Note: the PDK is modified. The flow below ran on IHP SG13G2 with a modified .lib file, in which the cells' delays, pin capacitances and power were randomly rescaled. The results are therefore not those of the original IHP SG13G2. The other PDK files (.lef, .gds, wire RC) are unchanged.

File: config.mk
export PLATFORM = ihp-sg13g2
export DESIGN_NAME = ahb_apb_bridge_param
export DESIGN_NICKNAME = d
export VERILOG_FILES = /design/src/rtl/ahb_apb_pkg.sv /design/src/rtl/ahb_apb_timeout.sv /design/src/rtl/ahb_apb_bridge_param.sv
export SDC_FILE = /design/constraint.sdc
export NUM_CORES = 1
export LEC_CHECK = 0
export BUFFER_PORTS_ARGS = -buffer_cell sg13g2_buf_2
export CAP_MARGIN = 40
export CORE_MARGIN = 24
export CORE_UTILIZATION = 48
export DETAILED_ROUTE_END_ITERATION = 7
export LIB_FILES = /design/modified/sg13g2_stdcell_typ_1p20V_25C.lib
export PLACE_DENSITY = 0.82
export SLEW_MARGIN = 15
export SYNTH_ARGS = -nofsm -noshare
export SYNTH_HDL_FRONTEND = slang
export SYNTH_SLANG_ARGS = --single-unit
export TNS_END_PERCENT = 20
File: constraint.sdc
create_clock -name HCLK -period 2.2 [get_ports HCLK]
set_clock_uncertainty 0.1 [all_clocks]
set_input_delay 0.33 -clock HCLK [delete_from_list [all_inputs] [get_ports HCLK]]
set_output_delay 0.33 -clock HCLK [all_outputs]
set_load 0.05 [all_outputs]
File: src/rtl/ahb_apb_pkg.sv
// Shared types and encodings for the parametrised AHB-Lite to APB3 bridge.
// Holds the bridge FSM state enum, AHB HTRANS encodings and HRESP values.
package ahb_apb_pkg;

   typedef enum logic [2:0] {
      ST_IDLE   = 3'd0,
      ST_LATCH  = 3'd1,
      ST_SETUP  = 3'd2,
      ST_ACCESS = 3'd3,
      ST_ERR1   = 3'd4,
      ST_ERR2   = 3'd5
   } bridge_state_e;

   localparam logic [1:0] HTRANS_IDLE   = 2'b00;
   localparam logic [1:0] HTRANS_BUSY   = 2'b01;
   localparam logic [1:0] HTRANS_NONSEQ = 2'b10;
   localparam logic [1:0] HTRANS_SEQ    = 2'b11;

   localparam logic HRESP_OKAY  = 1'b0;
   localparam logic HRESP_ERROR = 1'b1;

   localparam int SLOT_BITS = 4;

endpackage

File: src/rtl/ahb_apb_timeout.sv
// ACCESS-phase wait counter: clears on entry to SETUP, counts PREADY-low cycles,
// and flags expiry on the last allowed cycle. TIMEOUT_CYCLES = 0 disables it.
module ahb_apb_timeout #(
   parameter int TIMEOUT_CYCLES = 256
) (
   input  logic clk_i,
   input  logic rst_i,
   input  logic clr_i,
   input  logic en_i,
   output logic expire_o
);

   generate
      if (TIMEOUT_CYCLES == 0) begin : g_off
         logic unused_inputs;
         assign unused_inputs = ^{clk_i, rst_i, clr_i, en_i};
         assign expire_o      = 1'b0;
      end else begin : g_on
         localparam int CW = $clog2(TIMEOUT_CYCLES + 1);
         localparam logic [CW-1:0] LAST = CW'(TIMEOUT_CYCLES - 1);

         logic [CW-1:0] cnt_q, cnt_d;

         always_comb begin
            cnt_d = cnt_q;
            if (clr_i) begin
               cnt_d = '0;
            end else if (en_i) begin
               cnt_d = cnt_q + CW'(1);
            end
         end

         always_ff @(posedge clk_i or posedge rst_i) begin
            if (rst_i) begin
               cnt_q <= '0;
            end else begin
               cnt_q <= cnt_d;
            end
         end

         assign expire_o = en_i && (cnt_q == LAST);
      end
   endgenerate

endmodule

File: src/rtl/ahb_apb_bridge_param.sv
// AHB-Lite slave to APB3 master bridge with generic widths and slot count,
// PREADY wait states, programmable access timeout and two-cycle ERROR responses.
module ahb_apb_bridge_param
   import ahb_apb_pkg::*;
#(
   parameter int ADDR_WIDTH     = 32,
   parameter int DATA_WIDTH     = 32,
   parameter int NUM_SLAVES     = 16,
   parameter int SLOT_SHIFT     = 8,
   parameter int TIMEOUT_CYCLES = 256
) (
   input  logic                  HCLK,
   input  logic                  HRESET,
   input  logic                  HSEL,
   input  logic [ADDR_WIDTH-1:0] HADDR,
   input  logic                  HWRITE,
   input  logic [1:0]            HTRANS,
   input  logic [2:0]            HSIZE,
   input  logic [DATA_WIDTH-1:0] HWDATA,
   input  logic                  HREADYIN,
   output logic                  HREADYOUT,
   output logic [DATA_WIDTH-1:0] HRDATA,
   output logic                  HRESP,
   output logic [NUM_SLAVES-1:0] PSEL,
   output logic [ADDR_WIDTH-1:0] PADDR,
   output logic                  PWRITE,
   output logic                  PENABLE,
   output logic [DATA_WIDTH-1:0] PWDATA,
   input  logic [DATA_WIDTH-1:0] PRDATA,
   input  logic                  PREADY,
   input  logic                  PSLVERR,
   output logic                  TIMEOUT_IRQ
);

   // Handshake: an AHB transfer is taken only when HSEL & HREADYIN & NONSEQ/SEQ
   // while the bridge shows HREADYOUT=1 (IDLE or ERR2); an APB access ends on the
   // first ACCESS cycle with PREADY=1, where PSLVERR decides OKAY versus ERROR.

   bridge_state_e state_q, state_d;

   logic [ADDR_WIDTH-1:0] paddr_q, paddr_d;
   logic                  pwrite_q, pwrite_d;
   logic [SLOT_BITS-1:0]  slot_q, slot_d;
   logic [DATA_WIDTH-1:0] pwdata_q, pwdata_d;
   logic [DATA_WIDTH-1:0] hrdata_q, hrdata_d;
   logic                  irq_q, irq_d;

   logic                  xfer_valid;
   logic [SLOT_BITS-1:0]  haddr_slot;
   logic                  slot_oor;
   logic                  cnt_clr;
   logic                  cnt_en;
   logic                  expire;
   logic                  unused_inputs;

   assign unused_inputs = ^HSIZE;

   assign xfer_valid = HSEL && HREADYIN &&
                       ((HTRANS == HTRANS_NONSEQ) || (HTRANS == HTRANS_SEQ));
   assign haddr_slot = HADDR[SLOT_SHIFT+SLOT_BITS-1:SLOT_SHIFT];
   assign slot_oor   = {1'b0, haddr_slot} >= 5'(NUM_SLAVES);
   assign cnt_en     = (state_q == ST_ACCESS) && !PREADY;

   ahb_apb_timeout #(
      .TIMEOUT_CYCLES(TIMEOUT_CYCLES)
   ) u_timeout (
      .clk_i    (HCLK),
      .rst_i    (HRESET),
      .clr_i    (cnt_clr),
      .en_i     (cnt_en),
      .expire_o (expire)
   );

   always_comb begin
      state_d  = state_q;
      paddr_d  = paddr_q;
      pwrite_d = pwrite_q;
      slot_d   = slot_q;
      pwdata_d = pwdata_q;
      hrdata_d = hrdata_q;
      irq_d    = 1'b0;
      cnt_clr  = 1'b0;
      case (state_q)
         ST_IDLE, ST_ERR2: begin
            state_d = ST_IDLE;
            if (xfer_valid) begin
               paddr_d  = HADDR;
               pwrite_d = HWRITE;
               slot_d   = haddr_slot;
               if (slot_oor) begin
                  state_d = ST_ERR1;
               end else if (HWRITE) begin
                  state_d = ST_LATCH;
               end else begin
                  state_d = ST_SETUP;
                  cnt_clr = 1'b1;
               end
            end
         end
         ST_LATCH: begin
            pwdata_d = HWDATA;
            state_d  = ST_SETUP;
            cnt_clr  = 1'b1;
         end
         ST_SETUP: begin
            state_d = ST_ACCESS;
         end
         ST_ACCESS: begin
            // PREADY wins over a timeout landing in the same cycle.
            if (PREADY) begin
               if (PSLVERR) begin
                  state_d = ST_ERR1;
               end else begin
                  state_d = ST_IDLE;
                  if (!pwrite_q) begin
                     hrdata_d = PRDATA;
                  end
               end
            end else if (expire) begin
               state_d = ST_ERR1;
               irq_d   = 1'b1;
            end
         end
         ST_ERR1: begin
            state_d = ST_ERR2;
         end
         default: begin
            state_d = ST_IDLE;
         end
      endcase
   end

   always_ff @(posedge HCLK or posedge HRESET) begin
      if (HRESET) begin
         state_q  <= ST_IDLE;
         paddr_q  <= '0;
         pwrite_q <= 1'b0;
         slot_q   <= '0;
         pwdata_q <= '0;
         hrdata_q <= '0;
         irq_q    <= 1'b0;
      end else begin
         state_q  <= state_d;
         paddr_q  <= paddr_d;
         pwrite_q <= pwrite_d;
         slot_q   <= slot_d;
         pwdata_q <= pwdata_d;
         hrdata_q <= hrdata_d;
         irq_q    <= irq_d;
      end
   end

   // IRQ is registered, so it rises in the ERR1 cycle that follows the abort.
   assign TIMEOUT_IRQ = irq_q;
   assign PADDR       = paddr_q;
   assign PWRITE      = pwrite_q;
   assign PWDATA      = pwdata_q;
   assign HRDATA      = hrdata_q;
   assign PENABLE     = (state_q == ST_ACCESS);
   assign HREADYOUT   = (state_q == ST_IDLE) || (state_q == ST_ERR2);
   assign HRESP       = ((state_q == ST_ERR1) || (state_q == ST_ERR2)) ? HRESP_ERROR
                                                                         : HRESP_OKAY;

   always_comb begin
      PSEL = '0;
      if ((state_q == ST_SETUP) || (state_q == ST_ACCESS)) begin
         for (int i = 0; i < NUM_SLAVES; i++) begin
            PSEL[i] = (slot_q == 4'(i));
         end
      end
   end

endmodule

File: ihp-sg13g2_excerpts/config.mk
# Some lines of ihp-sg13g2/config.mk
# The design's config.mk overrides what is set with ?=.
export DONT_USE_CELLS += \
sg13g2_lgcp_1 \
sg13g2_sighold \
sg13g2_slgcp_1 \
sg13g2_dfrbp_2
export IO_PLACER_V ?= Metal2
export IO_PLACER_H ?= Metal3
export MIN_ROUTING_LAYER    ?= Metal2
export MAX_ROUTING_LAYER    ?= Metal5
File: ihp-sg13g2_excerpts/tech.lef
# Some lines of ihp-sg13g2/lef/sg13g2_tech.lef
LAYER Metal2
  TYPE ROUTING ;
  DIRECTION VERTICAL ;
  PITCH 0.48 ;
  WIDTH 0.20 ;
END Metal2
LAYER Metal3
  TYPE ROUTING ;
  DIRECTION HORIZONTAL ;
  PITCH 0.42 ;
  WIDTH 0.20 ;
END Metal3
LAYER Metal4
  TYPE ROUTING ;
  DIRECTION VERTICAL ;
  PITCH 0.48 ;
  WIDTH 0.20 ;
END Metal4
LAYER Metal5
  TYPE ROUTING ;
  DIRECTION HORIZONTAL ;
  PITCH 0.42 ;
  WIDTH 0.20 ;
END Metal5
# Some lines of ihp-sg13g2/lef/sg13g2_stdcell.lef
SITE CoreSite
  CLASS CORE ;
  SIZE 0.48 BY 3.78 ;
END CoreSite
File: ihp-sg13g2_excerpts/setRC.tcl
# Some lines of ihp-sg13g2/setRC.tcl
# Resistance in kohm and capacitance in pF, per um of wire. Final timing uses extracted values instead.
set_layer_rc -layer Metal2 -resistance 2.53519E-03 -capacitance 1.69121E-04
set_layer_rc -layer Metal3 -resistance 1.54329E-03 -capacitance 1.82832E-04
set_layer_rc -layer Metal4 -resistance 6.31424E-04 -capacitance 1.66454E-04
set_layer_rc -layer Metal5 -resistance 6.84051E-04 -capacitance 8.57431E-05
set_wire_rc -signal -resistance 2.07259E-03 -capacitance 1.73072E-04
set_wire_rc -clock -resistance 2.48603E-03 -capacitance 1.44812E-04
File: ihp-sg13g2_excerpts/modified/cells.lib
/* Modified .lib (not the original IHP SG13G2 values) */
/* An excerpt, not the whole library; the values are the modified ones that the flow read. It holds,
   for a selection of cell families, the type with the most instances after synthesis of run 1. Some
   cells of the worst setup path after layout of run 1 are included. Some of that path's arcs have
   their delay table, with only the index points near the path's slews and loads. The other tables
   are samples, cut to their first index points. Everything else is left out. */
/* /design/modified/sg13g2_stdcell_typ_1p20V_25C.lib (modified) */
library (sg13g2_stdcell_typ_1p20V_25C) {
  delay_model : table_lookup;
  capacitive_load_unit (1,pf);
  leakage_power_unit : "1pW";
  time_unit : "1ns";
  voltage_unit : "1V";
  nom_voltage : 1.2;
  power_lut_template (POWER_7x7ds1) {
    variable_1 : input_transition_time;
    variable_2 : total_output_net_capacitance;
  }
  lu_table_template (TIMING_DELAY_7x7ds1) {
    variable_1 : input_net_transition;
    variable_2 : total_output_net_capacitance;
  }
  power_lut_template (passive_POWER_7x1ds1) {
    variable_1 : input_transition_time;
  }
  cell (sg13g2_a21o_1) {
    area : 12.7008;
    cell_leakage_power : 182.04;
    pin (X) {
      direction : "output";
      function : "((A1*A2)+B1)";
      max_capacitance : 0.3;
      timing () {
        related_pin : "A1";
        timing_sense : positive_unate;
        timing_type : combinational;
        cell_rise (TIMING_DELAY_7x7ds1) {
          index_1 ("0.0186, 0.0966, 0.174");
          index_2 ("0.001, 0.0234");
          values ( \
            "0.0944994, 0.177208", \
            "0.136472, 0.219327", \
            "0.166218, 0.250387" \
          );
        }
      }
    }
    pin (A1) {
      direction : "input";
      capacitance : 0.00298934;
    }
    pin (A2) {
      direction : "input";
      capacitance : 0.00308807;
    }
    pin (B1) {
      direction : "input";
      capacitance : 0.00289479;
    }
  }
  cell (sg13g2_and2_1) {
    area : 9.072;
    cell_leakage_power : 133.482;
    pin (X) {
      direction : "output";
      function : "(A*B)";
      max_capacitance : 0.3;
      timing () {
        related_pin : "A";
        timing_sense : positive_unate;
        timing_type : combinational;
        cell_rise (TIMING_DELAY_7x7ds1) {
          index_1 ("0.0186, 0.0966");
          index_2 ("0.001, 0.0234");
          values ( \
            "0.0762421, 0.155344", \
            "0.11326, 0.193482" \
          );
        }
      }
    }
    pin (A) {
      direction : "input";
      capacitance : 0.00368671;
    }
    pin (B) {
      direction : "input";
      capacitance : 0.00367737;
    }
  }
  cell (sg13g2_buf_2) {
    area : 9.072;
    cell_leakage_power : 114.373;
    pin (X) {
      direction : "output";
      function : "A";
      max_capacitance : 0.6;
      timing () {
        related_pin : "A";
        timing_sense : positive_unate;
        timing_type : combinational;
        cell_rise (TIMING_DELAY_7x7ds1) {
          index_1 ("0.0966, 0.174");
          index_2 ("0.0468, 0.078");
          values ( \
            "0.113659, 0.143824", \
            "0.131396, 0.161607" \
          );
        }
      }
    }
    pin (A) {
      direction : "input";
      capacitance : 0.0028288;
    }
  }
  cell (sg13g2_dfrbpq_1) {
    area : 48.9888;
    cell_leakage_power : 357.361;
    pin (Q) {
      direction : "output";
      function : "IQ";
      max_capacitance : 0.3;
      timing () {
        related_pin : "CLK";
        timing_sense : non_unate;
        timing_type : rising_edge;
        cell_rise (TIMING_DELAY_7x7ds1) {
          index_1 ("0.0186, 0.0966");
          index_2 ("0.039, 0.0648");
          values ( \
            "0.214546, 0.272761", \
            "0.245539, 0.303463" \
          );
        }
      }
    }
    pin (CLK) {
      direction : "input";
      capacitance : 0.00268659;
      internal_power () {
        rise_power (passive_POWER_7x1ds1) {
          index_1 ("0.0186, 0.0966, 0.174");
          values ( \
            "0.0178958, 0.01727, 0.0173128" \
          );
        }
      }
    }
    pin (D) {
      direction : "input";
      capacitance : 0.00137703;
    }
    pin (RESET_B) {
      direction : "input";
      capacitance : 0.00493406;
    }
    ff (IQ,IQN) {
      clear : "RESET_B'";
      clocked_on : "CLK";
      next_state : "D";
    }
  }
  cell (sg13g2_inv_1) {
    area : 5.4432;
    cell_leakage_power : 43.4722;
    pin (Y) {
      direction : "output";
      function : "!(A)";
      max_capacitance : 0.3;
      timing () {
        related_pin : "A";
        timing_sense : negative_unate;
        timing_type : combinational;
        cell_rise (TIMING_DELAY_7x7ds1) {
          index_1 ("0.0186, 0.0966, 0.174");
          index_2 ("0.001, 0.0234, 0.039");
          values ( \
            "0.0168631, 0.0696155, 0.105072", \
            "0.0326634, 0.104451, 0.14132", \
            "0.0405566, 0.132045, 0.173214" \
          );
        }
      }
    }
    pin (A) {
      direction : "input";
      capacitance : 0.0031542;
    }
  }
  cell (sg13g2_mux2_1) {
    area : 18.144;
    cell_leakage_power : 332.558;
    pin (X) {
      direction : "output";
      function : "(!S*A0)+(S*A1)";
      max_capacitance : 0.3;
      timing () {
        related_pin : "A0";
        timing_sense : positive_unate;
        timing_type : combinational;
        cell_rise (TIMING_DELAY_7x7ds1) {
          index_1 ("0.0186, 0.0966");
          index_2 ("0.001, 0.0234, 0.039");
          values ( \
            "0.0715415, 0.135491, 0.175688", \
            "0.103701, 0.167952, 0.208236" \
          );
        }
      }
      internal_power () {
        related_pin : "S";
        rise_power (POWER_7x7ds1) {
          index_1 ("0.0186, 0.0966");
          index_2 ("0.001, 0.0234");
          values ( \
            "0.0132521, 0.0138078", \
            "0.0131187, 0.0136462" \
          );
        }
      }
    }
    pin (A0) {
      direction : "input";
      capacitance : 0.00344788;
    }
    pin (A1) {
      direction : "input";
      capacitance : 0.00357692;
    }
    pin (S) {
      direction : "input";
      capacitance : 0.00626238;
    }
  }
  cell (sg13g2_nand3_1) {
    area : 9.072;
    cell_leakage_power : 68.0041;
    pin (Y) {
      direction : "output";
      function : "!(A*B*C)";
      max_capacitance : 0.3;
    }
    pin (A) {
      direction : "input";
      capacitance : 0.00394528;
    }
    pin (B) {
      direction : "input";
      capacitance : 0.004123;
    }
    pin (C) {
      direction : "input";
      capacitance : 0.00408146;
    }
  }
  cell (sg13g2_nand3b_1) {
    area : 12.7008;
    pin (Y) {
      direction : "output";
      function : "!(!A_N*B*C)";
      max_capacitance : 0.3;
      timing () {
        related_pin : "C";
        timing_sense : negative_unate;
        timing_type : combinational;
        cell_fall (TIMING_DELAY_7x7ds1) {
          index_1 ("0.0966, 0.174, 0.3294, 0.6408");
          index_2 ("0.001, 0.0234, 0.039");
          values ( \
            "0.0690296, 0.18383, 0.259739", \
            "0.0825633, 0.204953, 0.28185", \
            "0.101454, 0.241279, 0.322542", \
            "0.126399, 0.301687, 0.392793" \
          );
        }
      }
    }
    pin (A_N) {
      direction : "input";
      capacitance : 0.00304491;
    }
    pin (B) {
      direction : "input";
      capacitance : 0.00407313;
    }
    pin (C) {
      direction : "input";
      capacitance : 0.00409608;
    }
  }
  cell (sg13g2_nor2_1) {
    area : 7.2576;
    cell_leakage_power : 111.947;
    pin (Y) {
      direction : "output";
      function : "!(A+B)";
      max_capacitance : 0.3;
      internal_power () {
        related_pin : "B";
        rise_power (POWER_7x7ds1) {
          index_1 ("0.0186, 0.0966, 0.174");
          index_2 ("0.001, 0.0234, 0.039");
          values ( \
            "0.00324202, 0.0038484, 0.00385204", \
            "0.00312094, 0.00348078, 0.00353233", \
            "0.00334459, 0.00344867, 0.00347631" \
          );
        }
      }
    }
    pin (A) {
      direction : "input";
      capacitance : 0.00377044;
    }
    pin (B) {
      direction : "input";
      capacitance : 0.00361963;
    }
  }
  cell (sg13g2_nor2b_1) {
    area : 9.072;
    pin (Y) {
      direction : "output";
      function : "!(A+!B_N)";
      max_capacitance : 0.3;
      timing () {
        related_pin : "B_N";
        timing_sense : positive_unate;
        timing_type : combinational;
        cell_rise (TIMING_DELAY_7x7ds1) {
          index_1 ("0.0966, 0.174, 0.3294");
          index_2 ("0.001, 0.0234, 0.039");
          values ( \
            "0.108592, 0.244095, 0.336868", \
            "0.130799, 0.266488, 0.359227", \
            "0.16239, 0.298899, 0.391854" \
          );
        }
      }
    }
    pin (A) {
      direction : "input";
      capacitance : 0.00362512;
    }
    pin (B_N) {
      direction : "input";
      capacitance : 0.00280975;
    }
  }
  cell (sg13g2_nor3_1) {
    area : 9.072;
    pin (Y) {
      direction : "output";
      function : "!(A+B+C)";
      max_capacitance : 0.3;
      timing () {
        related_pin : "C";
        timing_sense : negative_unate;
        timing_type : combinational;
        cell_rise (TIMING_DELAY_7x7ds1) {
          index_1 ("0.0966, 0.174");
          index_2 ("0.001, 0.0234");
          values ( \
            "0.0823258, 0.29388", \
            "0.0992896, 0.325116" \
          );
        }
      }
    }
    pin (A) {
      direction : "input";
      capacitance : 0.00373362;
    }
    pin (B) {
      direction : "input";
      capacitance : 0.0037476;
    }
    pin (C) {
      direction : "input";
      capacitance : 0.00359446;
    }
  }
  cell (sg13g2_o21ai_1) {
    area : 9.072;
    cell_leakage_power : 112.71;
    pin (Y) {
      direction : "output";
      function : "!((A1+A2)*B1)";
      max_capacitance : 0.3;
      timing () {
        related_pin : "A1";
        timing_sense : negative_unate;
        timing_type : combinational;
        cell_rise (TIMING_DELAY_7x7ds1) {
          index_1 ("0.0186, 0.0966");
          index_2 ("0.001, 0.0234, 0.039");
          values ( \
            "0.0521364, 0.174429, 0.258168", \
            "0.0743717, 0.199705, 0.283664" \
          );
        }
      }
    }
    pin (A1) {
      direction : "input";
      capacitance : 0.00323669;
    }
    pin (A2) {
      direction : "input";
      capacitance : 0.00320698;
    }
    pin (B1) {
      direction : "input";
      capacitance : 0.00308124;
    }
  }
  cell (sg13g2_or3_1) {
    area : 12.7008;
    cell_leakage_power : 142.65;
    pin (X) {
      direction : "output";
      function : "(A+B+C)";
      max_capacitance : 0.3;
      timing () {
        related_pin : "A";
        timing_sense : positive_unate;
        timing_type : combinational;
        cell_rise (TIMING_DELAY_7x7ds1) {
          index_1 ("0.0186, 0.0966, 0.174");
          index_2 ("0.001, 0.0234");
          values ( \
            "0.0697209, 0.142773", \
            "0.113877, 0.187355", \
            "0.143898, 0.218555" \
          );
        }
      }
    }
    pin (A) {
      direction : "input";
      capacitance : 0.00272394;
    }
    pin (B) {
      direction : "input";
      capacitance : 0.00265401;
    }
    pin (C) {
      direction : "input";
      capacitance : 0.00252323;
    }
  }
  cell (sg13g2_xnor2_1) {
    area : 14.5152;
    cell_leakage_power : 259.04;
    pin (Y) {
      direction : "output";
      function : "!(A^B)";
      max_capacitance : 0.3;
      timing () {
        related_pin : "A";
        timing_sense : non_unate;
        timing_type : combinational;
        cell_rise (TIMING_DELAY_7x7ds1) {
          index_1 ("0.0186, 0.0966");
          index_2 ("0.001, 0.0234");
          values ( \
            "0.0609236, 0.208785", \
            "0.0917703, 0.244813" \
          );
        }
      }
    }
    pin (A) {
      direction : "input";
      capacitance : 0.00618397;
    }
    pin (B) {
      direction : "input";
      capacitance : 0.00559714;
    }
  }
}
(results with the modified .lib)
After elaboration in Yosys (flattened, before gate mapping)
Cells that the tools add are included.

Reduce and logical (&&, ||, !) cells: 15. Equal/unequal tests: 24. Bitwise logic cells: 2. Multiplexer cells: 16. Add/subtract/negate cells: 1.

Operator list (count): == test 4 bit, second input constant (8); two-way mux 9 bit (2); == test 4 x 3 -> 1 bit, second input constant (4); two-way mux 16 bit (1); case mux 3 bit (5 select lines) (1); adder 9 x 1 -> 9 bit, second input constant (1); == test 9 x 8 -> 1 bit, second input constant (1); two-way mux 3 bit (3); == test 4 x 2 -> 1 bit, second input constant (2); == test 3 x 2 -> 1 bit, second input constant (2); == test 3 bit, second input constant (2); two-way mux 1 bit (6); == test 2 bit, second input constant (2); == test 4 x 1 -> 1 bit, second input constant (1); logical AND 1 bit (4); zero test 4 bit (1); logical OR 1 bit (4); two-way mux 2 bit (2); AND reduction 4 bit (1); == test 3 x 1 -> 1 bit, second input constant (1); zero test 3 bit (1); != test 3 x 1 -> 1 bit, second input constant (1); NOT 1 bit (2); case mux 1 bit (2 select lines) (1); 4 further kinds (4).

Input port bits: 108. Register bits: 114.

Logic depth before layout (Yosys ltp)
Gate-level depths: netlist of run 1.

Word-level depth: 6. Gate-level depth with buffers: 6. Depth with buffers taken out: 4.

Cells and area by module
Synthesis of run 1 repeated with hierarchy kept, for this count alone.

Cells, all modules: 310. Area total of the unflattened synthesis: 8228.3 um^2.

Modules (own cells, without submodules): ahb_apb_bridge_param (cells each 264, instances 1, seq. area each 4947.9 um^2, area an instance 7408.2 um^2); ahb_apb_timeout (cells each 46, instances 1, seq. area each 440.9 um^2, area an instance 820.1 um^2).

Worst setup path after synthesis of run 1
Ideal clock, no wire load.

Path kind: register -> output. From: register state_q[1]. To: output port PSEL[4]. Slack: 0.695 ns. Required time: 1.770 ns. Arrival time: 1.075 ns. Buffers on the path: 1. Cell stages (with the launch flop): 5. Path through: dfrbpq_1 -> buf_2 -> nor2b_1 -> nand3b_1 -> nor3_1.

Word-level cells in the longest chain between the ends: 3. Elaborated cells between the ends (all ways): 4. Classes of those cells: eq/ne (2); mux (1); reduce/logical (1).

Ends and longest elaborated chain: start, declared (RTL line ahb_apb_bridge_param.sv:39) `bridge_state_e state_q, state_d;`; start signal, assigned (RTL line ahb_apb_bridge_param.sv:143) `state_q <= state_d;`; == test 3 x 2 -> 1 bit (RTL line ahb_apb_bridge_param.sv:166) `if ((state_q == ST_SETUP) || (state_q == ST_ACCESS)) begin`; logical OR 1 bit * (RTL line ahb_apb_bridge_param.sv:166); two-way mux 16 bit * (RTL line ahb_apb_bridge_param.sv:166); end, declared (RTL line ahb_apb_bridge_param.sv:24) `output logic [NUM_SLAVES-1:0] PSEL,`.

Every way passes the cells marked *; elsewhere a longest branch is shown, timed or not.

Final worst setup path of run 1
Ends and elaborated chain as after synthesis.

The excerpt's cells in the synthesized netlist of run 1
Instances and area: dfrbpq_1 (count 110, total area 5388.8 um^2); mux2_1 (count 93, total area 1687.4 um^2); nor2_1 (count 22, total area 159.7 um^2); buf_2 (count 8, total area 72.6 um^2); xnor2_1 (count 7, total area 101.6 um^2); nor2b_1 (count 7, total area 63.5 um^2); inv_1 (count 6, total area 32.7 um^2); nand3_1 (count 5, total area 45.4 um^2); nor3_1 (count 5, total area 45.4 um^2); nand3b_1 (count 4, total area 50.8 um^2); o21ai_1 (count 4, total area 36.3 um^2); or3_1 (count 3, total area 38.1 um^2); a21o_1 (count 2, total area 25.4 um^2); and2_1 (count 1, total area 9.1 um^2); types not in the excerpt (14) (count 32, total area 448.1 um^2); total (count 309, total area 8204.7 um^2).

Worst setup path after layout of run 1, arc by arc
Extracted parasitics: loads include the wires, and delays are computed at the effective capacitance, not at the whole load.

Path kind: register -> output. Clock arrival at the launching flip-flop: 0.2221 ns.

Arc by arc: dfrbpq_1 (timing arc CLK -> Q, edges rise -> rise, wire delay to the input 0.0000 ns, input slew 0.0242 ns, load capacitance 0.0406 pF, cell delay 0.2198 ns); nor2b_1 (timing arc B_N -> Y, edges rise -> rise, wire delay to the input 0.0009 ns, input slew 0.1374 ns, load capacitance 0.0243 pF, cell delay 0.2608 ns); nand3b_1 (timing arc C -> Y, edges rise -> fall, wire delay to the input 0.0003 ns, input slew 0.2205 ns, load capacitance 0.0209 pF, cell delay 0.2013 ns); nor3_1 (timing arc C -> Y, edges fall -> rise, wire delay to the input 0.0002 ns, input slew 0.1674 ns, load capacitance 0.0047 pF, cell delay 0.1347 ns); buf_2 (timing arc A -> X, edges rise -> rise, wire delay to the input 0.0000 ns, input slew 0.1199 ns, load capacitance 0.0577 pF, cell delay 0.1287 ns).

Arrival time: 1.1701 ns. Required time: 1.7700 ns. Slack: 0.5999 ns.

(results with the modified .lib)
==> results of run 1 <==
[cell families (layout without fill, tap and decap cells)]
logic type | Yosys count | after routing
multiplexers | 97 | 97
XOR/XNOR | 8 | 8
AND/OR/NAND/NOR | 66 | 66
flip-flops | 110 | 110
AO/OA/AOI/OAI | 8 | 8
buffers and inverters | 20 | 277
[metal layers]
| layer | vias up | track usage |
|---|---|---|
| Metal1 | 1681 | - |
| Metal2 | 1524 | 0.200 |
| Metal3 | 22 | 0.130 |
| Metal4 | 2 | 0 |
| Metal5 | - | 0 |
[worst max-delay path, cell delays in order (launching register included)]
cell and delay, ps:
dfrbpq_1 220, nor2b_1 260, nand3b_1 200, nor3_1 130, buf_2 130
[cells in the final DEF, fill, tap and decap left out, types with 5 or more instances in the layout]
| cell type | instances |
|---|---|
| buf_1 | 30 |
| nor3_1 | 5 |
| nand2_1 | 5 |
| inv_1 | 6 |
| xnor2_1 | 7 |
| nor2_1 | 22 |
| nor4_1 | 5 |
| nor2b_1 | 7 |
| mux2_1 | 93 |
| nand3_1 | 5 |
| dfrbpq_1 | 110 |
| buf_2 | 224 |
| buf_8 | 16 |
[power by group]
part	internal (mW)	switching, mW
Combinational	1.72	2.27
Sequential	6.43	0.387
Clock	0.804	0.461
Total	8.96	3.12
[how the worst min path moves through the flow]
stage | end | slack, ps | cells after the start
floorplan | TIMEOUT_IRQ$_DFF_PP0_ | 130 | 1
global placement | TIMEOUT_IRQ$_DFF_PP0_ | 140 | 1
detailed placement | TIMEOUT_IRQ$_DFF_PP0_ | 140 | 1
CTS | PWDATA[10]$_DFFE_PP0P_ | 140 | 2
global route | HRDATA[7]$_DFFE_PP0P_ | 130 | 2
finish | TIMEOUT_IRQ$_DFF_PP0_ | 150 | 1
[cells in the mapped netlist]
cell type | count | area share
inv_1 | 6 | 0.0040
nor4_1 | 5 | 0.0066
xnor2_1 | 7 | 0.012
a21o_1 | 2 | 0.0031
a21oi_1 | 1 | 0.0011
buf_1 | 2 | 0.0018
and2_1 | 1 | 0.0011
buf_16 | 1 | 0.0055
buf_2 | 8 | 0.0088
nor2b_2 | 1 | 0.0015
nand2b_1 | 4 | 0.0044
nor3_2 | 2 | 0.0040
o21ai_1 | 4 | 0.0044
or3_1 | 3 | 0.0046
dfrbpq_1 | 110 | 0.66
nor2_1 | 22 | 0.019
nand3b_1 | 4 | 0.0062
nand2_1 | 5 | 0.0044
xor2_1 | 1 | 0.0018
buf_8 | 3 | 0.0086
a22oi_1 | 1 | 0.0013
nand3_1 | 5 | 0.0055
mux2_2 | 4 | 0.0097
mux2_1 | 93 | 0.21
nor4_2 | 1 | 0.0027
nor2b_1 | 7 | 0.0077
or2_1 | 1 | 0.0011
nor3_1 | 5 | 0.0055
[sequential cells by signal, summed over array words and instances, names as in the netlist]
signal                cells
HRDATA                   32
PADDR                    32
PWDATA                   32
PWRITE                    1
TIMEOUT_IRQ               1
state_q                   3
u_timeout.g_on.cnt_q      9
[cell type report]
cell class / count / area share
flip-flops and latches: 110 / 0.506
multi-input cells: 179 / 0.242
repair buffers: 252 / 0.210
clock buffers: 19 / 0.0385
inverters: 6 / 0.00307
==> results.sh, run 1 <==
export IMPL_status="complete, but fails checks"
export IMPL_violations="fanout limit"
export IMPL_r2r_end="PADDR[19]$_DFFE_PP0P_"
export IMPL_cts_root_buf="buf_4"
export IMPL_place_hpwl_um=16400
export IMPL_via_per_inst=5.70
export IMPL_rr_worst_depth=5
export IMPL_wl_metal2_um=10400
export IMPL_cp_start_kind="flip-flop"
export IMPL_tap_cell_count=0
export IMPL_cts_tree="built"
export IMPL_synth_cells=309
export IMPL_endpoint="PSEL[4]"
export IMPL_cts_setup_buffers=0
export IMPL_drv_slew=0
export IMPL_grt_max_degree=17
export IMPL_grt_antenna_before_repair=0
export IMPL_worst_slack_ps=600
export IMPL_core_mm2=0.0163
export IMPL_critPathKind="reg2out"
export IMPL_grt_util_all_layers=0.0806
export IMPL_clock_path_buffers=2
export IMPL_grt_overflow_total=0
export IMPL_regToRegSetupSlack_ps=840
export IMPL_dp_cells=547
export IMPL_cp_arrival_ps=1170
export IMPL_wl_metal3_um=8990
export IMPL_regArea_mm2=0.00539
export IMPL_cts_htree_levels=4
export IMPL_synth_comb_area_leader="multiplexers"
export IMPL_leakage_nw=462
export IMPL_synth_simple_area_share=0.0750
export IMPL_cts_buffers=17
export IMPL_power_density_mw_per_mm2=1130
export IMPL_syn_num_nets=417
export IMPL_worstMarginPinSlew_ps=390
export IMPL_r2r_start="state_q[2]$_DFFE_PP0P_"
export IMPL_clkTransAtPathRegs_ps=20
export IMPL_hold_viol_final=0
export IMPL_dpl_cell_area_mm2=0.0102
export IMPL_clock_latency_ps=220
export IMPL_hold_slack_ps=153
export IMPL_layout_drive_gt1_share=0.440
export IMPL_portBuffers=220
export IMPL_vias=3229
export IMPL_setup_viol=0
export IMPL_synth_seq_area_share=0.657
export IMPL_syn_area_mm2=0.00820
export IMPL_peakVddDrop_v=0.00838
export IMPL_final_cells=566
export IMPL_synth_cell_type_count=28
export IMPL_dpl_worst_slack_ps=698
export IMPL_cp_end_kind="output pin"
export IMPL_firstDrtPassIters=4
export IMPL_drcViolationCount=0
export IMPL_synth_seq_cells=110
export IMPL_period_share=0.727
export IMPL_avgSynthCellArea_um2=26.6
export IMPL_start_util=0.504
export IMPL_final_util=0.654
export IMPL_synth_compound_area_share=0.00995
export IMPL_hold_buffers=0
export IMPL_synth_warnings=1
export IMPL_cts_sinks=110
export IMPL_finalInstanceArea_mm2=0.0106
export IMPL_power_mw=12.1
export IMPL_drtAntennaViolNets=0
export IMPL_antenna_cells=0
export IMPL_cts_repair_resized=0
export IMPL_fp_dieW_um=179
export IMPL_crit_fanout=8
export IMPL_critical_path_startpoint="state_q[1]$_DFFE_PP0P_"
export IMPL_synth_xor_area_share=0.0142
export IMPL_nets=674
export IMPL_die_area_mm2=0.0319
export IMPL_finalWeightedCongestion=0.608
export IMPL_hp_start="u_timeout.g_on.cnt_q[8]$_DFFE_PP0P_"
export IMPL_max_freq_mhz=625
export IMPL_worstPathRequired_ps=1770
export IMPL_core_rowCount=33
export IMPL_wl_metal4_um=126
export IMPL_die_h_um=179
export IMPL_slew_limit_headroom=0.844
export IMPL_top_layer="Metal5"
export IMPL_rsz0062_at_grt="false"
export IMPL_grt_pass1_vias=3563
export IMPL_maxCapViolations=0
export IMPL_hold_path_class="reg2reg"
export IMPL_totalWireLength_um=19500
export IMPL_tns_ps=0
export IMPL_drv_fanout=1
export IMPL_multi_input_comb_area_mm2=0.00258
export IMPL_area_delta_synth_final_pct=29.7
export IMPL_synthMuxAreaShare=0.215
export IMPL_drtIter0Drc=123
export IMPL_fillers=750
export IMPL_ios=225
export IMPL_wl_per_cell_um=34.5
export IMPL_min_period_ps=1600
export IMPL_grt_first_pass_wirelength_um=27700
(Power assumes the default switching activity.)
==> run 2: changes to the inputs <==
--- a/config.mk
+++ b/config.mk
@@ -5,13 +5,14 @@
 export SDC_FILE = /design/constraint.sdc
 export NUM_CORES = 1
 export LEC_CHECK = 0
+export ABC_AREA = 1
 export BUFFER_PORTS_ARGS = -buffer_cell sg13g2_buf_2
 export CAP_MARGIN = 40
 export CORE_MARGIN = 24
-export CORE_UTILIZATION = 48
+export CORE_UTILIZATION = 44
 export DETAILED_ROUTE_END_ITERATION = 7
 export LIB_FILES = /design/modified/sg13g2_stdcell_typ_1p20V_25C.lib
-export PLACE_DENSITY = 0.82
+export PLACE_DENSITY = 0.79
 export SLEW_MARGIN = 15
 export SYNTH_ARGS = -nofsm -noshare
 export SYNTH_HDL_FRONTEND = slang
==> constraint.sdc (replaced) <==
create_clock -name HCLK -period 1.45 [get_ports HCLK]
set_clock_uncertainty 0.1 [all_clocks]
set_input_delay 0.2175 -clock HCLK [delete_from_list [all_inputs] [get_ports HCLK]]
set_output_delay 0.2175 -clock HCLK [all_outputs]
set_load 0.05 [all_outputs]
(results with the modified .lib)
==> run 2 against run 1 <==
The run still ends with fanout limit unresolved. Sequential power grew 51%. Wire length rose by 4.9%. Setup slack got worse by 520 ps. Area after synthesis is 2.3% higher. Largest cell class unchanged. Total power grew 51%. Non-clock buffer count is 21 higher. Clock power up 52%. Sequential share of layout area down 1.5 points.
==> results.sh, run 2 <==
export IMPL_drtIter0Drc=135
export IMPL_synth_cells=402
export IMPL_status="complete, but fails checks"
export IMPL_grt_pass1_vias=3891
export IMPL_finalWeightedCongestion=0.598
export IMPL_ys_top_cells_by_area="dfrbpq_1 64%, mux2_1 13%, nand2_1 5.4%"
export IMPL_min_period_ps=1370
export IMPL_clock_path_buffers=2
export IMPL_ios=225
export IMPL_synth_compound_area_share=0.0465
export IMPL_cp_arrival_ps=1060
export IMPL_rsz0062_at_grt="true"
export IMPL_grt_first_pass_wirelength_um=29100
export IMPL_layout_drive_gt1_share=0.373
export IMPL_grt_overflow_total=0
export IMPL_critPathKind="reg2out"
export IMPL_synth_top_cell_area_share=0.642
export IMPL_synth_comb_area_leader="multiplexers"
export IMPL_core_mm2=0.0182
export IMPL_start_util=0.460
export IMPL_cts_sinks=110
export IMPL_hp_start="HADDR[10]"
export IMPL_via_per_inst=5.36
export IMPL_rr_worst_depth=8
export IMPL_r2r_start="state_q[2]$_DFFE_PP0P_"
export IMPL_avgSynthCellArea_um2=20.9
export IMPL_synth_most_common_cell="dfrbpq_1"
export IMPL_drtAntennaViolNets=0
export IMPL_synth_cell_type_count=23
export IMPL_synth_simple_area_share=0.109
export IMPL_syn_area_mm2=0.00839
export IMPL_peakVddDrop_v=0.0344
export IMPL_syn_num_nets=510
export IMPL_fp_dieW_um=186
export IMPL_synthMuxAreaShare=0.130
export IMPL_wl_metal2_um=12100
export IMPL_layout_commonest_cell="buf_2"
export IMPL_cts_tree="built"
export IMPL_drcViolationCount=0
export IMPL_die_h_um=186
export IMPL_max_freq_mhz=728
export IMPL_portBuffers=220
export IMPL_hold_path_class="in2reg"
export IMPL_synth_warnings=1
export IMPL_drv_fanout=1
export IMPL_min_path_cells=3
export IMPL_leakage_nw=568
export IMPL_grt_antenna_before_repair=0
export IMPL_maxCapViolations=0
export IMPL_power_density_mw_per_mm2=1660
export IMPL_hold_path_end="PADDR[10]$_DFFE_PP0P_"
export IMPL_core_rowCount=35
export IMPL_die_area_mm2=0.0346
export IMPL_violations="fanout limit"
export IMPL_firstDrtPassIters=4
export IMPL_final_cell_mix="223 x buf_2, 110 x dfrbpq_1, 62 x nand2_1"
export IMPL_period_share=0.948
export IMPL_hold_slack_ps=13.0
export IMPL_drv_slew=0
export IMPL_tns_ps=0
export IMPL_final_util=0.602
export IMPL_grt_util_all_layers=0.0766
export IMPL_cp_start_kind="flip-flop"
export IMPL_regToRegSetupSlack_ps=210
export IMPL_cp_cell_sequence="inv_1 -> nor2_2 -> nand2_1 -> inv_1 -> nand2_1 -> nor3_1 -> buf_2"
export IMPL_yosysTopAreaCell="dfrbpq_1"
export IMPL_synth_seq_cells=110
export IMPL_worstPathRequired_ps=1130
export IMPL_cp_end_kind="output pin"
export IMPL_wl_metal3_um=8280
export IMPL_yosys_top_cells_count="110 x dfrbpq_1, 62 x nand2_1, 60 x mux2_1"
export IMPL_antenna_cells=0
export IMPL_wl_per_cell_um=30.2
export IMPL_cts_htree_levels=4
export IMPL_area_delta_synth_final_pct=30.8
export IMPL_cts_root_buf="buf_4"
export IMPL_crit_fanout=5
export IMPL_wl_metal4_um=54
export IMPL_clkTransAtPathRegs_ps=30
export IMPL_grt_max_degree=17
export IMPL_place_hpwl_um=17300
export IMPL_hold_viol_final=0
export IMPL_synthFlopType="dfrbpq_1"
export IMPL_slew_limit_headroom=0.910
export IMPL_tap_cell_count=0
export IMPL_synth_seq_area_share=0.642
export IMPL_totalWireLength_um=20500
export IMPL_r2r_end="HRDATA[0]$_DFFE_PP0P_"
export IMPL_setup_viol=0
export IMPL_max_stage_delay_ps=160
export IMPL_cts_buffers=17
export IMPL_worstMarginPinSlew_ps=225
export IMPL_synth_xor_area_share=0.00692
export IMPL_clock_latency_ps=220
export IMPL_vias=3635
export IMPL_nets=786
export IMPL_slowest_stage="dfrbpq_1"
==> run 2: changes by cell type after synthesis, sizes merged, moves of 5 or more <==
| cell | change |
|---|---|
| mux2 | -37 |
| xnor2 | -5 |
| o21ai | +39 |
| nand3 | +5 |
| nor4 | -5 |
| nand2 | +60 |
| inv | +50 |
| nor2 | -6 |
| nor2b | -7 |
| nor3 | +9 |
==> run 2: metal layers <==
metal,track usage,share of wire,vias to the layer above
Metal3,0.113,0.40,21
Metal4,0,0.0026,0
Metal5,0,0,-
Metal2,0.204,0.59,1664
Metal1,-,-,1950
==> run 2: critical path: cells and delay by family (launching register included) <==
kind / cells / cell delay [ps]
simple gates: 4 / 420
flops: 1 / 160
buf+inv: 3 / 240
==> run 2: per-stage QoR <==
stage	instance area (µm²)	total power [mW]	cells	worst slack [ps]
2_1_floorplan	8390	14.2	402	66.0
4_1_cts	10900	18.3	674	61.0
3_5_place_dp	10500	16.3	655	216
6_report	11000	18.2	678	75.6
5_1_grt	11000	18.7	678	-39.9
3_3_place_gp	10500	16.2	655	232
==> run 2: timing repair <==
item	4_1_cts	5_1_grt
setup buffers	0	2
resized for setup	1	1
hold endpoints to repair	0	2
hold buffers	0	2
pin swaps	0	1
setup endpoints to repair	8	9
==> run 2: kinds of logic (layout without fill, tap and decap cells) <==
group	count (synthesis)	in the layout
flip-flops	110	110
XOR/XNOR	4	4
buffers and inverters	72	348
AND/OR/NAND/NOR	113	113
multiplexers	60	60
AO/OA/AOI/OAI	43	43
==> run 2: worst max path at each step <==
| stage | cells after the start | slack [ps] | start | endpoint |
|---|---|---|---|---|
| finish | 7 | 80 | state_q[1]$_DFFE_PP0P_ | PSEL[14] |
| global route | 7 | -40 | state_q[1]$_DFFE_PP0P_ | PSEL[14] |
| CTS | 7 | 60 | state_q[1]$_DFFE_PP0P_ | PSEL[13] |
| detailed placement | 8 | 220 | state_q[2]$_DFFE_PP0P_ | HRDATA[2]$_DFFE_PP0P_ |
| global placement | 8 | 230 | state_q[2]$_DFFE_PP0P_ | HRDATA[3]$_DFFE_PP0P_ |
| floorplan | 6 | 70 | state_q[1]$_DFFE_PP0P_ | PSEL[12] |
==> run 2: where the power goes <==
group | internal (mW) | total, mW | switching (mW)
Combinational | 2.35 | 5.99 | 3.64
Sequential | 9.76 | 10.3 | 0.516
Clock | 1.22 | 1.93 | 0.708
==> run 2: area by class of cell <==
type	count	area, µm²
fillers	934	7250
flip-flops and latches	110	5390
multi-input cells	220	2450
repair buffers	273	2410
clock buffers	19	410
inverters	56	316
==> run 3: changes to the inputs <==
--- a/config.mk
+++ b/config.mk
@@ -5,14 +5,13 @@
 export SDC_FILE = /design/constraint.sdc
 export NUM_CORES = 1
 export LEC_CHECK = 0
-export ABC_AREA = 1
 export BUFFER_PORTS_ARGS = -buffer_cell sg13g2_buf_2
 export CAP_MARGIN = 40
 export CORE_MARGIN = 24
-export CORE_UTILIZATION = 44
+export CORE_UTILIZATION = 43
 export DETAILED_ROUTE_END_ITERATION = 7
 export LIB_FILES = /design/modified/sg13g2_stdcell_typ_1p20V_25C.lib
-export PLACE_DENSITY = 0.79
+export PLACE_DENSITY = 0.77
 export SLEW_MARGIN = 15
 export SYNTH_ARGS = -nofsm -noshare
 export SYNTH_HDL_FRONTEND = slang
(results with the modified .lib)
==> run 3 against run 2 <==
The run still ends with fanout limit unresolved. Register-to-register slack better by 40 ps. Non-clock buffer count is 11 lower. Combinational power is 1% higher. Wire length is 3.4% lower. Die area hardly changed. Cell count is 15% lower. Sequential power hardly changed. Fmax is 0.59% higher. Flip-flop and latch count stayed put. Total power is 0.84% higher. Global-route usage is 0.20 points lower.
==> results.sh, run 3 (synthesized netlist as in run 1, its figures left out) <==
export IMPL_rsz0062_at_grt="false"
export IMPL_via_per_inst=5.56
export IMPL_clock_path_buffers=2
export IMPL_status="complete, but fails checks"
export IMPL_grt_max_degree=17
export IMPL_final_cells=576
export IMPL_cts_htree_levels=4
export IMPL_fp_dieW_um=186
export IMPL_slew_limit_headroom=0.911
export IMPL_antenna_cells=0
export IMPL_hold_slack_ps=45.7
export IMPL_fillers=899
export IMPL_wl_metal2_um=10800
export IMPL_totalWireLength_um=19800
export IMPL_core_mm2=0.0182
export IMPL_cts_setup_buffers=0
export IMPL_tap_cell_count=0
export IMPL_core_rowCount=35
export IMPL_grt_antenna_before_repair=0
export IMPL_grt_first_pass_wirelength_um=27800
export IMPL_min_period_ps=1370
export IMPL_layout_commonest_cell="buf_2"
export IMPL_final_cell_mix="227 x buf_2, 109 x dfrbpq_1, 93 x mux2_1"
export IMPL_cts_buffers=17
export IMPL_grt_pass1_vias=3502
export IMPL_cts_tree="built"
export IMPL_worstPathRequired_ps=1130
export IMPL_firstDrtPassIters=7
export IMPL_vias=3202
export IMPL_maxCapViolations=0
export IMPL_power_density_mw_per_mm2=1710
export IMPL_wl_metal3_um=8770
export IMPL_worstMarginPinSlew_ps=223
export IMPL_ios=225
export IMPL_drtAntennaViolNets=0
export IMPL_nets=684
export IMPL_start_util=0.450
export IMPL_max_stage_delay_ps=190
export IMPL_die_area_mm2=0.0346
export IMPL_setup_viol=0
export IMPL_critPathKind="reg2out"
export IMPL_area_delta_synth_final_pct=30.8
export IMPL_grt_util_all_layers=0.0746
export IMPL_cts_sinks=110
export IMPL_wl_per_cell_um=34.3
export IMPL_slowest_stage="dfrbpq_2"
export IMPL_clkTransAtPathRegs_ps=20
export IMPL_layout_drive_gt1_share=0.444
export IMPL_die_h_um=186
export IMPL_portBuffers=220
export IMPL_clock_latency_ps=220
export IMPL_crit_fanout=8
export IMPL_power_frac_seq=0.565
export IMPL_power_frac_clock=0.105
export IMPL_violations="fanout limit"
export IMPL_peakVddDrop_v=0.0248
export IMPL_place_hpwl_um=16600
export IMPL_swShare=0.257
export IMPL_hold_viol_final=0
export IMPL_dp_cells=557
export IMPL_grt_overflow_total=0
export IMPL_drv_slew=0
export IMPL_power_switching_mw=4.72
export IMPL_drv_fanout=1
export IMPL_leakage_nw=600
export IMPL_max_freq_mhz=732
export IMPL_wl_metal4_um=169
export IMPL_drtIter0Drc=147
export IMPL_cp_end_kind="output pin"
export IMPL_cp_cell_sequence="nor2b_2 -> nand3b_1 -> nor3_1 -> buf_2"
export IMPL_cp_start_kind="flip-flop"
export IMPL_power_internal_mw=13.6
export IMPL_hold_path_class="in2reg"
export IMPL_finalWeightedCongestion=0.600
export IMPL_cp_arrival_ps=1050
export IMPL_period_share=0.942
export IMPL_power_mw=18.3
export IMPL_cts_root_buf="buf_4"
export IMPL_p_comb_frac=0.331
export IMPL_tns_ps=0
export IMPL_drcViolationCount=0
export IMPL_top_layer="Metal4"
run 3: final cells by class:
cell class	count	area (µm²)	area share
inverter	6	34.5	0.00321
sequential	110	5390	0.502
clock buffer	19	410	0.0382
timing repair buffer	262	2310	0.215
multi-input combinational	179	2590	0.241
run 3: path summary, 6_finish.rpt:
kind                                                     start                                  end  slack, ps  depth (start not counted)
setup / recovery                        state_q[1]$_DFFE_PP0P_                              PSEL[8]         80                          4
hold / removal                                       HADDR[11]                PADDR[11]$_DFFE_PP0P_         50                          2
hold reg to reg            u_timeout.g_on.cnt_q[8]$_DFFE_PP0P_  u_timeout.g_on.cnt_q[8]$_DFFE_PP0P_        160                          2
max in group asynchronous                               HRESET                PADDR[27]$_DFFE_PP0P_        770                          5
min in group asynchronous                               HRESET               HRDATA[15]$_DFFE_PP0P_        160                          3
setup reg to reg                        state_q[2]$_DFFE_PP0P_  u_timeout.g_on.cnt_q[7]$_DFFE_PP0P_        250                          5
run 3: metal layers:
layer,GRT usage,vias to the layer above
Metal5,0,-
Metal4,0,0
Metal3,0.118,22
Metal2,0.188,1476
Metal1,-,1704
run 3: power groups by stage:
stage	clock (mW)	combinational, mW	sequential [mW]
after floorplan	0	2.14	12.4
after global placement	0	6.07	10.3
after detailed placement	0	6.12	10.4
after CTS	1.96	6.14	10.4
after global routing	2.06	6.33	10.5
final	1.92	6.07	10.4
run 3: critical path: cells and delay by family (launching register included):
kind	cells	cell delay [ps]
simple gates	3	500
flops	1	190
buf+inv	1	130
run 3: through the flow:
stage	setup slack (ps)	instance area, µm²	utilization
final	83.6	10700	0.589
after global routing	10.5	10700	0.589
after CTS	6.91	10700	0.589
after detailed placement	201	10300	0.566
after global placement	257	10300	0.566
after floorplan	57.5	8210	-
run 3: repair_timing:
item,4_1_cts,5_1_grt
hold buffers,0,0
gates resized for setup,1,2
pin swaps,0,0
endpoints found under the hold margin,0,0
setup endpoints to repair,3,9
